## config.mk

```make
export PLATFORM = asap7
export DESIGN_NAME = switch_out_port_flat
export DESIGN_NICKNAME = d
export VERILOG_FILES = /design/src/rtl/switch_out_port_if.sv /design/src/rtl/switch_out_port.sv /design/src/flat_wrapper.sv
export SDC_FILE = /design/constraint.sdc
export NUM_CORES = 1
export LEC_CHECK = 0
export BUFFER_PORTS_ARGS = -buffer_cell BUFx2_ASAP7_75t_R
export CAP_MARGIN = 30
export CORE_UTILIZATION = 35
export CORNER = BC
export DETAILED_ROUTE_END_ITERATION = 8
export PLACE_DENSITY = 0.56
export SETUP_SLACK_MARGIN = 10.0
export SKIP_LAST_GASP = 1
export SLEW_MARGIN = 20
export SYNTH_ARGS = -nofsm -noshare
export SYNTH_HDL_FRONTEND = slang
export SYNTH_SLANG_ARGS = --single-unit
```

## constraint.sdc

```tcl
# times in ps, capacitances in fF
create_clock -name clk -period 314 [get_ports clk]
set_clock_uncertainty 10 [all_clocks]
set_input_delay 15.7 -clock clk [delete_from_list [all_inputs] [get_ports clk]]
set_output_delay 15.7 -clock clk [all_outputs]
set_load 1 [all_outputs]
```

## src/rtl/switch_out_port_if.sv

```systemverilog
// switch_out_port_if: switch-side ingress, link-side egress and status signals of one egress port.
interface switch_out_port_if #(
    parameter int FCW = 85,
    parameter int OW  = 4
);
    logic [FCW-1:0] sw_in;
    logic           sw_in_valid;
    logic           out_avail;
    logic [FCW-1:0] link_out;
    logic           link_valid;
    logic           credit_ret;
    logic           overflow_err;
    logic [OW-1:0]  occupancy;

    modport slave (
        input  sw_in, sw_in_valid, credit_ret,
        output out_avail, link_out, link_valid, overflow_err, occupancy
    );

    modport master (
        output sw_in, sw_in_valid, credit_ret,
        input  out_avail, link_out, link_valid, overflow_err, occupancy
    );
endinterface

```

## src/rtl/switch_out_port.sv

```systemverilog
// switch_out_port: FIFO-buffered egress stage from a switch output slice to a credit-flow-controlled link.
module switch_out_port #(
    parameter int ValidBitPos  = 81,
    parameter int lg_numprocs  = 3,
    parameter int DEPTH        = 8,
    parameter int LINK_CREDITS = 4,
    parameter int STALL_MARGIN = 2
) (
    input logic               clk,
    input logic               rst,
    switch_out_port_if.slave  bus
);
    localparam int FCW = ValidBitPos + 1 + lg_numprocs;
    localparam int AW  = $clog2(DEPTH);
    localparam int OW  = AW + 1;

    typedef enum logic {IDLE, SEND} state_t;

    state_t           state_q, state_d;
    logic [FCW-1:0]   mem_q [DEPTH];
    logic [AW-1:0]    wr_ptr_q, wr_ptr_d, rd_ptr_q, rd_ptr_d;
    logic [OW-1:0]    occ_q, occ_d;
    logic [3:0]       credits_q, credits_d;
    logic [4:0]       credits_sum;
    logic [FCW-1:0]   link_out_q, link_out_d;
    logic             out_avail_q, out_avail_d;
    logic             overflow_q, overflow_d;
    logic             push, push_ok, pop, full;

    always_comb begin
        full        = occ_q == OW'(DEPTH);
        pop         = (occ_q != '0) && (credits_q != '0);
        push        = bus.sw_in_valid && bus.sw_in[ValidBitPos];
        // a pop in the same cycle frees the slot, so a full FIFO can still accept
        push_ok     = push && (!full || pop);
        wr_ptr_d    = push_ok ? wr_ptr_q + 1'b1 : wr_ptr_q;
        rd_ptr_d    = pop ? rd_ptr_q + 1'b1 : rd_ptr_q;
        occ_d       = occ_q + OW'(push_ok) - OW'(pop);
        out_avail_d = (OW'(DEPTH) - occ_d) <= OW'(STALL_MARGIN);
        overflow_d  = overflow_q || (push && !push_ok);
        credits_sum = {1'b0, credits_q} + 5'(bus.credit_ret) - 5'(pop);
        credits_d   = credits_sum > 5'(LINK_CREDITS) ? 4'(LINK_CREDITS) : credits_sum[3:0];
        link_out_d  = pop ? mem_q[rd_ptr_q] : link_out_q;
    end

    always_comb begin
        state_d = pop ? SEND : IDLE;
    end

    always_comb begin
        bus.link_valid   = state_q == SEND;
        bus.link_out     = link_out_q;
        bus.out_avail    = out_avail_q;
        bus.overflow_err = overflow_q;
        bus.occupancy    = occ_q;
    end

    always_ff @(posedge clk) begin
        if (!rst) begin
            state_q     <= IDLE;
            wr_ptr_q    <= '0;
            rd_ptr_q    <= '0;
            occ_q       <= '0;
            credits_q   <= 4'(LINK_CREDITS);
            link_out_q  <= '0;
            out_avail_q <= 1'b1;
            overflow_q  <= 1'b0;
        end else begin
            state_q     <= state_d;
            wr_ptr_q    <= wr_ptr_d;
            rd_ptr_q    <= rd_ptr_d;
            occ_q       <= occ_d;
            credits_q   <= credits_d;
            link_out_q  <= link_out_d;
            out_avail_q <= out_avail_d;
            overflow_q  <= overflow_d;
        end
    end

    always_ff @(posedge clk) begin
        if (rst && push_ok) mem_q[wr_ptr_q] <= bus.sw_in;
    end
endmodule
```

## src/flat_wrapper.sv

```systemverilog
// flat-port wrapper written by rule: the top's interface ports become plain ports
module switch_out_port_flat 
#(
    parameter int ValidBitPos  = 81,
    parameter int lg_numprocs  = 3,
    parameter int DEPTH        = 8,
    parameter int LINK_CREDITS = 4,
    parameter int STALL_MARGIN = 2
)
  (clk, rst, bus_sw_in, bus_sw_in_valid, bus_credit_ret, bus_out_avail, bus_link_out, bus_link_valid, bus_overflow_err, bus_occupancy);
  switch_out_port_if bus_i ();
  input logic clk;
  input logic rst;
  input wire logic [$bits(bus_i.sw_in)-1:0] bus_sw_in;
  input wire logic [$bits(bus_i.sw_in_valid)-1:0] bus_sw_in_valid;
  input wire logic [$bits(bus_i.credit_ret)-1:0] bus_credit_ret;
  output wire logic [$bits(bus_i.out_avail)-1:0] bus_out_avail;
  output wire logic [$bits(bus_i.link_out)-1:0] bus_link_out;
  output wire logic [$bits(bus_i.link_valid)-1:0] bus_link_valid;
  output wire logic [$bits(bus_i.overflow_err)-1:0] bus_overflow_err;
  output wire logic [$bits(bus_i.occupancy)-1:0] bus_occupancy;
  assign bus_i.sw_in = bus_sw_in;
  assign bus_i.sw_in_valid = bus_sw_in_valid;
  assign bus_i.credit_ret = bus_credit_ret;
  assign bus_out_avail = bus_i.out_avail;
  assign bus_link_out = bus_i.link_out;
  assign bus_link_valid = bus_i.link_valid;
  assign bus_overflow_err = bus_i.overflow_err;
  assign bus_occupancy = bus_i.occupancy;
  switch_out_port #(.ValidBitPos(ValidBitPos), .lg_numprocs(lg_numprocs), .DEPTH(DEPTH), .LINK_CREDITS(LINK_CREDITS), .STALL_MARGIN(STALL_MARGIN)) u_core (.clk(clk), .rst(rst), .bus(bus_i));
endmodule
```

==> metrics.md, run 1 <==
| Metric | Value |
|---|---|
| Status | completed |
| Most frequent cells in the layout | 1,027 x NAND2x1, 779 x DFFHQNx1, 729 x BUFx2 |
| Max-slew headroom | around 47% |
| First drt pass iteration count | 4 |
| M2 Use GR | between 20% and 30% |
| Die ar. | between 1500 and 2000 um^2 |
| Adder-Cell Fraction of Synth Area | less than 1% |
| Worst hold path class | input pin to flop |
| Clk sink count | approximately 800 |
| Commonest non-fill, non-tap cell in the layout | NAND2x1 |
| CTS resizes | 0 |
| Fill count | a little over 7,000 |
| Compound-cell area share of the yosys netlist | ~25% |
| Reg2reg path depth | 7 |
| Crit path launch type | flop |
| Leakage | roughly 400 nW |
| Total track usage | just over 8% |
| Final period utilization | a little over nine tenths |
| Crit path max fanout | 38 |
| RR Startpoint | u_core.credits_q[2] |
| Vias/cell | roughly 7 |
| Drt initial violations | approximately 600 |
| CORE AREA | 1460 um^2 |
| Reg-to-reg endpoint | u_core.mem_q[0][12] |
| Main combinational cell family by area after synthesis | compound AO/OA/AOI/OAI gates |
| DR vias | roughly 36,000 |
| Final setup TNS | 0 ps |
| WHS Endpoint | u_core.mem_q[4][49] |
| Clk pwr share | between 20% and 30% |
| Post-route DRC violation count | 0 |
| Final core occ | 40.1% |
| Crit path capture type | flop |
| Grt M4 use | about 1.2% |
| Multi-input logic area | roughly 240 um^2 |
| Area growth from synthesis to layout | 13.5% |
| PortBufs | 180 |
| Critical Path AT | approximately 350 ps |
| Sw power | 3.80 mW |
| Max incr delay on CP | ~58 ps |
| Routing usage on M3 | between 10% and 20% |
| Mapped Avg Cell Area | about 0.13 um^2 |
| Actual slew at the worst max-slew pin | between 150 and 200 ps |
| Flop2flop setup slack | 17 ps |
| TritonCTS clock tree | done |
| Unique masters post-synth | 28 |
| I/O pin count | about 180 |
| Initial Utilization | 35.3% |
| Worst path required time | ~370 ps |
| Count of nets after finishing | roughly 4,700 |
| Pin count of the biggest net entering global routing | 100 |
| Sequential share of power | about two fifths |
| Minimum clock period | between 200 and 300 ps |
| Xor/xnor share of the synthesized area | 0.250% |
| Rows | roughly 140 |
| Simple-gate share of the synthesized area | a little over a fifth |
| Yosys reg bits | approximately 800 |
| CP Cell Sequence | AND4x1 > AO31x2 > OR3x4 > BUFx6f > NAND2x1 > OA21x2 > BUFx2 |
| Post-Syn Instances | between 3,000 and 4,000 |
| Dpl hpwl | around 6800 um |
| GR peak layer | M2 |
| Fin Hold WS | around 9.6 ps |
| Worst-Skew Late Latency | between 70 and 80 ps |
| H-Tree Depth | 2 |
| Max frequency | 3370 MHz |
| Switching Share | between 30% and 40% |
| CTS Buffer Depth | 3 |
| Worst Path Buf+Inv | 2 |
| Placer Congestion | about 0.53 |
| First-pass GRT wire length | 17,200 um |
| RSZ-0062 raised after global routing | false |
| Kind of cell adding the most delay to the critical path | simple AND/OR/NAND/NOR gates |
| Ys Warns | 1 |
| Vias in the first global route | approximately 32,000 |
| Routed len/inst | ~2.3 um |
| Sequential share of the synthesized area | 44.4% |
| Global route overflow | 0 |
| DRT antenna net count | 0 |
| Final slew viol count | 0 |
| Combinational share of power | a little over a third |
| Fin. Hold Viols | 0 |
| Max-capacitance violation count | 0 |
| Post-CTS Setup Bufs | 0 |
| Netlist Area Pre-Place | 514 um^2 |
| Internal power | slightly below 9 mW |
| Post-Syn Nets | approximately 4,100 |
| Die Y | around 40 um |
| Chip Width | roughly 40 um |
| Type of the worst setup path | flop to flop |
| Hold path start | bus_sw_in[49] |
| CTS buffer count | 43 |
| Final setup violating endpoints | 0 |
| Ratio of cells with drive above 1 in the final layout | a little under half |
| Register area | between 200 and 250 um^2 |
| Final WL | ~11,000 um |
| Clock slew at reported path FFs | ~18 ps |
| Diodes inserted | 0 |
| Cell area power density | between 20,000 and 25,000 nW/um^2 |
| Root buf cell | BUFx8 |
| Slowest-stage cell, CP | OR3x4 |
| Max IR drop VDD | between 9 and 10 mV |
| Min-Delay Path Depth | 7 |
[flip-flops by register name, summed over array words and instances (netlist names)]
| register | cells |
|---|---|
| u_core.mem_q | 680 |
| u_core.bus.link_out | 85 |
| u_core.bus.occupancy | 4 |
| u_core.credits_q | 4 |
| u_core.rd_ptr_q | 3 |
| u_core.wr_ptr_q | 3 |
| u_core.bus.link_valid | 1 |
| u_core.bus.out_avail | 1 |
| u_core.bus.overflow_err | 1 |
[repair_timing]
action	in CTS	in global routing
hold buffers	542	0
endpoints found under the hold margin	698	0
endpoints found under the setup margin	0	0
[layout make-up]
cell class | count | share of cell area (%)
Clock buffer | 71 | 3.06
Clock inverter | 5 | 0.0700
Inverter | 443 | 3.33
Multi-Input combinational cell | 2450 | 40.9
Sequential cell | 782 | 39.1
Tap cell | 353 | 1.77
Tie cell | 1 | 0.00750
Timing Repair Buffer | 854 | 11.7
[cells in the mapped netlist (all sizes together)]
master	n	area share [%]
BUF	316	5.4
NAND2	1027	17
OAI21	2	0.045
XOR2	1	0.031
AO31	1	0.045
INV	443	3.8
XNOR2	7	0.22
NAND3	2	0.062
OR2	4	0.068
OR3	180	3.1
OA211	427	9.7
OR4	3	0.060
TIELO	1	0.0085
AND3	4	0.068
NOR3	3	0.094
AND2	12	0.20
AO21	87	1.5
FA	2	0.079
DFFHQN	782	44
AND4	5	0.099
NOR2	2	0.034
AO211	1	0.045
OA21	677	13
OR5	3	0.068
[tightest hold or removal path, cell delays in order]
cell	delay, ps
BUFx2	11
BUFx2	12
BUFx2	12
BUFx2	12
BUFx2	12
BUFx2	17
OA21x2	18
[worst max-delay path by stage]
stage | slack (ps) | end | start | depth (start not counted)
2_1_floorplan | 35 | u_core.bus.out_avail | u_core.bus.occupancy[2] | 11
3_3_place_gp | 23 | u_core.bus.out_avail | u_core.credits_q[2] | 10
3_5_place_dp | 26 | u_core.bus.out_avail | u_core.credits_q[2] | 10
4_1_cts | 23 | u_core.mem_q[7][36] | u_core.credits_q[2] | 7
5_1_grt | 14 | u_core.mem_q[0][12] | u_core.credits_q[2] | 7
6_report | 17 | u_core.mem_q[0][12] | u_core.credits_q[2] | 7
[metal layers]
layer	wire [um]	part of all wire, %
M2	5000	44
M3	5510	49
M4	542	4.8
M5	236	2.1
M6	0	0
M7	0	0
[metrics by stage]
step | total power, mW | instances | worst slack [ps] | area, um^2
floorplan | 8.84 | 3992 | 35.4 | 514
global placement | 9.60 | 4341 | 23.2 | 525
global route | 13.0 | 4959 | 14.5 | 583
finish | 12.6 | 4959 | 17.3 | 583
detailed placement | 9.61 | 4341 | 25.7 | 525
CTS | 12.7 | 4959 | 23.2 | 583
[cell families (layout without fill, tap and decap cells)]
logic type / Yosys count / count (layout)
flip-flops: 782 / 782
XOR/XNOR: 8 / 8
other: 1 / 1
buffers and inverters: 759 / 1373
AO/OA/AOI/OAI: 1195 / 1195
adder cells (fa/ha/maj): 2 / 2
AND/OR/NAND/NOR: 1245 / 1245
[power groups by stage]
| stage | registers [mW] | clock network, mW | logic (mW) |
|---|---|---|---|
| global placement | 5.19 | 0 | 4.41 |
| floorplan | 5.16 | 0 | 3.69 |
| detailed placement | 5.19 | 0 | 4.42 |
| global route | 5.08 | 3.09 | 4.80 |
| CTS | 5.07 | 2.99 | 4.60 |
| finish | 5.06 | 2.95 | 4.56 |
Note: power is estimated with default switching activity, not from simulation.
==> inputs of run 2 (changes only) <==
--- a/config.mk
+++ b/config.mk
@@ -10,7 +10,6 @@
 export CORE_UTILIZATION = 35
 export CORNER = BC
 export DETAILED_ROUTE_END_ITERATION = 8
-export PLACE_DENSITY = 0.56
 export SETUP_SLACK_MARGIN = 10.0
 export SKIP_LAST_GASP = 1
 export SLEW_MARGIN = 20
==> metrics.md, run 2 (synthesis results as in run 1) <==
| Metric | Value |
|---|---|
| Status | completed |
| Final WL | 11,000 um (-2.3%) |
| Largest register by flop count | u_core.mem_q |
| RR Startpoint | u_core.credits_q[1] |
| Flop2flop setup slack | 22 ps (+5 ps) |
| Cell area power density | 21,700 nW/um^2 (+0.89%) |
| Worst hold path class | input pin to flop |
| CTS Buffer Depth | 3 (unchanged) |
| Rows | 141 (unchanged) |
| Routing usage on M3 | 16.6% (-0.30 points) |
| Vias in the first global route | 31,529 (-0.22%) |
| Max IR drop VDD | 12.2 mV (+35%) |
| Post-route DRC violation count | 0 (unchanged) |
| WHS Endpoint | u_core.mem_q[0][72] |
| I/O pin count | 181 (unchanged) |
| Placed inst area | 523 um^2 (-0.40%) |
| Final core occ | 40.1% (+0.053 points) |
| Reg-to-reg endpoint | u_core.credits_q[0] |
| TritonCTS clock tree | done |
| Fin. Hold Viols | 0 (unchanged) |
| Final setup TNS | 0 ps (unchanged) |
| CORE AREA | 1460 um^2 (unchanged) |
| Max incr delay on CP | 49 ps (-9 ps) |
| Dpl hpwl | 6620 um (-3.1%) |
| Post-CTS Setup Bufs | 0 (unchanged) |
| Vias/cell | 7.15 (-0.54%) |
| PortBufs | 180 (unchanged) |
| H-Tree Depth | 2 (unchanged) |
| Drt initial violations | 566 (-6.0%) |
| Commonest non-fill, non-tap cell in the layout | NAND2x1 |
| Die ar. | 1620 um^2 (unchanged) |
| Crit path max fanout | 11 (-71%) |
| Die Y | 40.3 um (unchanged) |
| Clk sink count | 782 (unchanged) |
| Clock slew at reported path FFs | 17 ps (about the same) |
| Crit path launch type | flop |
| Area growth from synthesis to layout | 13.7% |
| Global route overflow | 0 (unchanged) |
| Pin count of the biggest net entering global routing | 89 (-11%) |
| M2 Use GR | 19.7% (-0.63 points) |
| Final period utilization | 93.0% (-1.5 points) |
| Routed len/inst | 2.23 um (-2.2%) |
| CP Cell Sequence | AND4x1 > BUFx3 > NOR2x2 > AO21x1 > NAND2x1 > BUFx2 > FAx1 > XNOR2x2 > XNOR2x2 > AND4x1 > BUFx2 |
| Final instance area | 584 um^2 (+0.13%) |
| First-pass GRT wire length | 17,000 um (-1.6%) |
| Critical Path AT | 353 ps (about the same) |
| Initial Utilization | 35.3% (unchanged) |
| Type of the worst setup path | flop to flop |
| Max-slew headroom | 45.3% (-2.1 points) |
| Max-capacitance violation count | 0 (unchanged) |
| Worst path required time | 375 ps (+5 ps) |
| Grt M4 use | 1.43% (+0.24 points) |
| Total track usage | 8.01% (-0.17 points) |
| Placer Congestion | 0.529 (about the same) |
| Final slew viol count | 0 (unchanged) |
| Diodes inserted | 0 (unchanged) |
| RSZ-0062 raised after global routing | false |
| DR vias | 35,394 (-0.72%) |
| Root buf cell | BUFx8 |
| Most frequent cells in the layout | 1,026 x NAND2x1, 777 x DFFHQNx1, 744 x BUFx2 |
| WL M3 | 5360 um (-2.8%) |
| First drt pass iteration count | 6 (+2) |
| Min-Delay Path Depth | 7 (unchanged) |
| Slowest-stage cell, CP | DFFHQNx2 |
| DRT M2 WL | 4840 um (-3.1%) |
| GR peak layer | M2 |
| Fill count | 7,124 (-1.5%) |
| Leakage | 403 nW (-0.34%) |
| Final setup violating endpoints | 0 (unchanged) |
| Max frequency | 3420 MHz (+1.6%) |
| DRT antenna net count | 0 (unchanged) |
| Routed length on M4 | 597 um (+10%) |
| Minimum clock period | 292 ps (-4.67 ps) |
| Max reg flops | 680 (unchanged) |
| Hold path start | bus_sw_in[72] |
| Ratio of cells with drive above 1 in the final layout | 45.0% (about the same) |
| Chip Width | 40.3 um (unchanged) |
| Worst-Skew Late Latency | 83 ps (+4 ps) |
| Actual slew at the worst max-slew pin | 175 ps (+6.67 ps) |
| Reg2reg path depth | 11 (+4) |
| CTS buffer count | 43 (unchanged) |
| Count of nets after finishing | 4,654 (-0.26%) |
| Crit path capture type | flop |
## run 2: cell count changes in the layout (fill, tap and decap cells not counted), moves of 4 or more
cell    previous run  this run
BUFx2            729       744
BUFx12             4         9
BUFx24             5         9
BUFx3             70        51
BUFx6f            60        48
BUFx4f            12         8
## run 2: worst max-delay path, delay by kind of cell (launching register included)
| kind | cells | cell delay [ps] |
|---|---|---|
| compound gates | 1 | 24 |
| fa+ha+maj | 1 | 16 |
| buf+inv | 3 | 53 |
| simple gates | 4 | 85 |
| flops | 1 | 49 |
| xor+xnor | 2 | 48 |
## run 2: repair_timing
| action | CTS | global route |
|---|---|---|
| endpoints found under the setup margin | 0 | 2 |
| hold buffers | 558 | 0 |
| hold endpoints to repair | 690 | 0 |
| resized for setup | 0 | 3 |
## run 2: worst max-delay path by stage
| stage | startpoint | endpoint | slack (ps) |
|---|---|---|---|
| after floorplan | u_core.bus.occupancy[2] | u_core.bus.out_avail | 35 |
| after global placement | u_core.rd_ptr_q[1] | u_core.bus.link_out[78] | 25 |
| after detailed placement | u_core.credits_q[1] | u_core.bus.out_avail | 34 |
| after CTS | u_core.credits_q[1] | u_core.credits_q[0] | 21 |
| after global routing | u_core.credits_q[1] | u_core.credits_q[0] | 14 |
| final | u_core.credits_q[1] | u_core.credits_q[0] | 22 |
## run 2: metrics by stage
stage	power, mW	setup WS [ps]	hold slack (ps)	std cells
after floorplan	8.84	35.4	11.3	3992
after global placement	9.57	25.4	24.2	4313
after global routing	13.1	13.6	1.82	4950
after CTS	12.8	21.2	0.0422	4950
after detailed placement	9.58	33.6	24.1	4313
final	12.7	21.9	7.73	4950
## run 2: layout make-up
cell class,instances,area [um^2],area share [%]
repair buffers,842,67.4,11.5
clock buffers,71,18.6,3.19
multi-input cells,2450,239,40.9
well taps,353,10.3,1.76
clock inverters,8,1.30,0.222
tie cells,1,0.0437,0.00749
inverters,443,19.4,3.33
flip-flops and latches,782,228,39.1
## run 2: report_power, final
group          switching (mW)  total (mW)  internal [mW]
Sequential              0.354        5.06           4.71
Clock                    1.40        3.08           1.68
Combinational            2.07        4.56           2.49
## run 2: per-layer routing
metal  vias to the layer above  share of wire (%)
M7                           -                  0
M2                       19852                 44
M4                         190                5.4
M5                           0                2.1
M3                        1129                 49
M1                       14223                  -
M6                           0                  0
==> inputs of run 3 (changes only) <==
--- a/config.mk
+++ b/config.mk
@@ -7,9 +7,10 @@
 export LEC_CHECK = 0
 export BUFFER_PORTS_ARGS = -buffer_cell BUFx2_ASAP7_75t_R
 export CAP_MARGIN = 30
-export CORE_UTILIZATION = 35
+export CORE_UTILIZATION = 62
 export CORNER = BC
 export DETAILED_ROUTE_END_ITERATION = 8
+export PLACE_DENSITY = 0.82
 export SETUP_SLACK_MARGIN = 10.0
 export SKIP_LAST_GASP = 1
 export SLEW_MARGIN = 20
==> metrics.md, run 3 (synthesis results as in run 1) <==
| Metric | Value |
|---|---|
| Hold path start | bus_sw_in[40] |
| CTS buffer count | 40 (-7.0%) |
| Sequential share of power | 41.3% (+1.5 points) |
| Internal power | 8.58 mW (-3.4%) |
| Final setup TNS | 0 ps (unchanged) |
| Pin count of the biggest net entering global routing | 173 (+94%) |
| RR Startpoint | u_core.credits_q[3] |
| Routed len/inst | 2.08 um (-6.6%) |
| Clock slew at reported path FFs | 17 ps (about the same) |
| Global route overflow | 0 (unchanged) |
| Largest register by flop count | u_core.mem_q |
| Final worst slack | 13.5 ps (-8.47 ps) |
| H-Tree Depth | 2 (unchanged) |
| Rows | 106 (-25%) |
| Chip Width | 30.8 um (-24%) |
| Actual slew at the worst max-slew pin | 228 ps (+52.9 ps) |
| Clk sink count | 782 (unchanged) |
| Final setup violating endpoints | 0 (unchanged) |
| CTS Buffer Depth | 3 (unchanged) |
| TritonCTS clock tree | done |
| Final core occ | 69.8% (+30 points) |
| Total power | 12.3 mW (-3.3%) |
| Die ar. | 948 um^2 (-42%) |
| DRT M2 WL | 3890 um (-20%) |
| Max reg flops | 680 (unchanged) |
| Post-route DRC violation count | 0 (unchanged) |
| WHS Endpoint | u_core.mem_q[5][40] |
| Initial Utilization | 62.5% (+27 points) |
| Placed cells | 4,229 (-1.9%) |
| Final instance area | 574 um^2 (-1.7%) |
| Max-capacitance violation count | 0 (unchanged) |
| Final period utilization | 95.7% (+2.7 points) |
| Die Y | 30.8 um (-24%) |
| Critical Path AT | 354 ps (about the same) |
| Most frequent cells in the layout | 1,026 x NAND2x1, 778 x DFFHQNx1, 678 x BUFx2 |
| Leakage | 400 nW (-0.85%) |
| Count of nets after finishing | 4,586 (-1.5%) |
| WL M3 | 4970 um (-7.2%) |
| Worst path required time | 367 ps (-8 ps) |
| Combinational share of power | 36.7% (+0.8 points) |
| Place WS | 26.2 ps (-7.45 ps) |
| Reg-to-reg endpoint | u_core.mem_q[4][16] |
| Crit path max fanout | 52 (+41) |
| Placer Congestion | 0.556 (+5.1%) |
| Diodes inserted | 0 (unchanged) |
| First-pass GRT wire length | 15,800 um (-6.9%) |
| DR vias | 35,800 (+1.1%) |
| Max-slew headroom | 28.8% (-17 points) |
| Clk pwr share | 22.0% (-2.3 points) |
| First drt pass iteration count | 4 (-2) |
| Worst-Skew Late Latency | 73 ps (-10 ps) |
| Switching Share | 30.1% (about the same) |
| Min-Delay Path Depth | 6 (-1) |
| RSZ-0062 raised after global routing | false |
| Total track usage | 12.3% (+4.3 points) |
| Final WL | 9970 um (-9.6%) |
| Status | completed |
| Vias/cell | 7.48 (+4.5%) |
| Final slew viol count | 0 (unchanged) |
| Dpl hpwl | 5910 um (-11%) |
| I/O pin count | 181 (unchanged) |
| Sw power | 3.70 mW (-3.2%) |
| Flop2flop setup slack | 13 ps (-8 ps) |
| Vias in the first global route | 31,682 (+0.49%) |
| Commonest non-fill, non-tap cell in the layout | NAND2x1 |
| Area growth from synthesis to layout | 11.8% |
| Fin. Hold Viols | 0 (unchanged) |
| Max IR drop VDD | 9.30 mV (-24%) |
| Reg2reg path depth | 8 (-3) |
| Non-Filler Instances | 4,789 (-3.3%) |
| Crit path capture type | flop |
| Type of the worst setup path | flop to flop |
| Worst hold path class | input pin to flop |
| Placed inst area | 522 um^2 (-0.30%) |
| Drt initial violations | 670 (+18%) |
| Fin Hold WS | 4.08 ps (-3.64 ps) |
| Routed length on M4 | 908 um (+52%) |
| CORE AREA | 822 um^2 (-44%) |
| DRT antenna net count | 0 (unchanged) |
| Cell area power density | 21,400 nW/um^2 (-1.7%) |
| Ratio of cells with drive above 1 in the final layout | 44.1% (-0.90 points) |
| Minimum clock period | 301 ps (+8.47 ps) |
| Max frequency | 3330 MHz (-2.8%) |
| PortBufs | 180 (unchanged) |
| Root buf cell | BUFx8 |
| Crit path launch type | flop |
-- run 3: changes by cell type in the layout (fill, tap and decap cells not counted), moves of 2 or more --
cell / change
BUFx12: -4
INVx6: -2
INVx5: +2
BUFx3: +4
BUFx2: -66
INVx3: +2
BUFx16f: -3
BUFx4f: -5
-- run 3: power by group through the flow --
stage | Sequential (mW) | Clock [mW] | Combinational [mW]
after CTS | 5.07 | 2.71 | 4.46
after detailed placement | 5.20 | 0 | 4.28
final | 5.07 | 2.70 | 4.50
after floorplan | 5.16 | 0 | 3.69
after global routing | 5.09 | 2.81 | 4.67
after global placement | 5.19 | 0 | 4.26
-- run 3: final cells by class --
type | count | area, um^2
Timing Repair Buffer | 777 | 63.5
Tie cell | 1 | 0.0437
Clock inverter | 8 | 0.919
Clock buffer | 62 | 15.6
Tap cell | 266 | 7.76
Multi-Input combinational cell | 2450 | 239
Inverter | 443 | 19.4
Sequential cell | 782 | 228
Fill cell | 3936 | 248
-- run 3: worst max-delay path by stage --
stage	from	endpoint	slack, ps	cells past startpoint
2_1_floorplan	u_core.bus.occupancy[2]	u_core.bus.out_avail	35	11
5_1_grt	u_core.credits_q[1]	u_core.mem_q[7][26]	11	8
6_report	u_core.credits_q[3]	u_core.mem_q[4][16]	13	8
3_5_place_dp	u_core.credits_q[1]	u_core.bus.out_avail	26	10
3_3_place_gp	u_core.credits_q[1]	u_core.bus.out_avail	30	10
4_1_cts	u_core.credits_q[1]	u_core.mem_q[1][79]	17	8
-- run 3: routing by layer --
| layer | up-vias | GRT usage, % |
|---|---|---|
| M7 | - | 0 |
| M6 | 0 | 0 |
| M5 | 2 | 1.83 |
| M4 | 184 | 1.60 |
| M3 | 1879 | 25.8 |
| M2 | 19654 | 30.2 |
| M1 | 14081 | - |
-- run 3: timing repair --
action                                  CTS  global route
setup buffers                             0             3
resized for setup                         0             3
endpoints found under the hold margin   687             1
hold buffers                            486             1
endpoints found under the setup margin    0            17
-- run 3: worst max-delay path, cell delays in order, from the launching register on --
cell	delay, ps
DFFHQNx1	47
AND4x2	27
BUFx3	19
AO31x2	26
OR3x4	51
BUFx24	30
NAND2x1	22
OA21x2	18
BUFx2	13
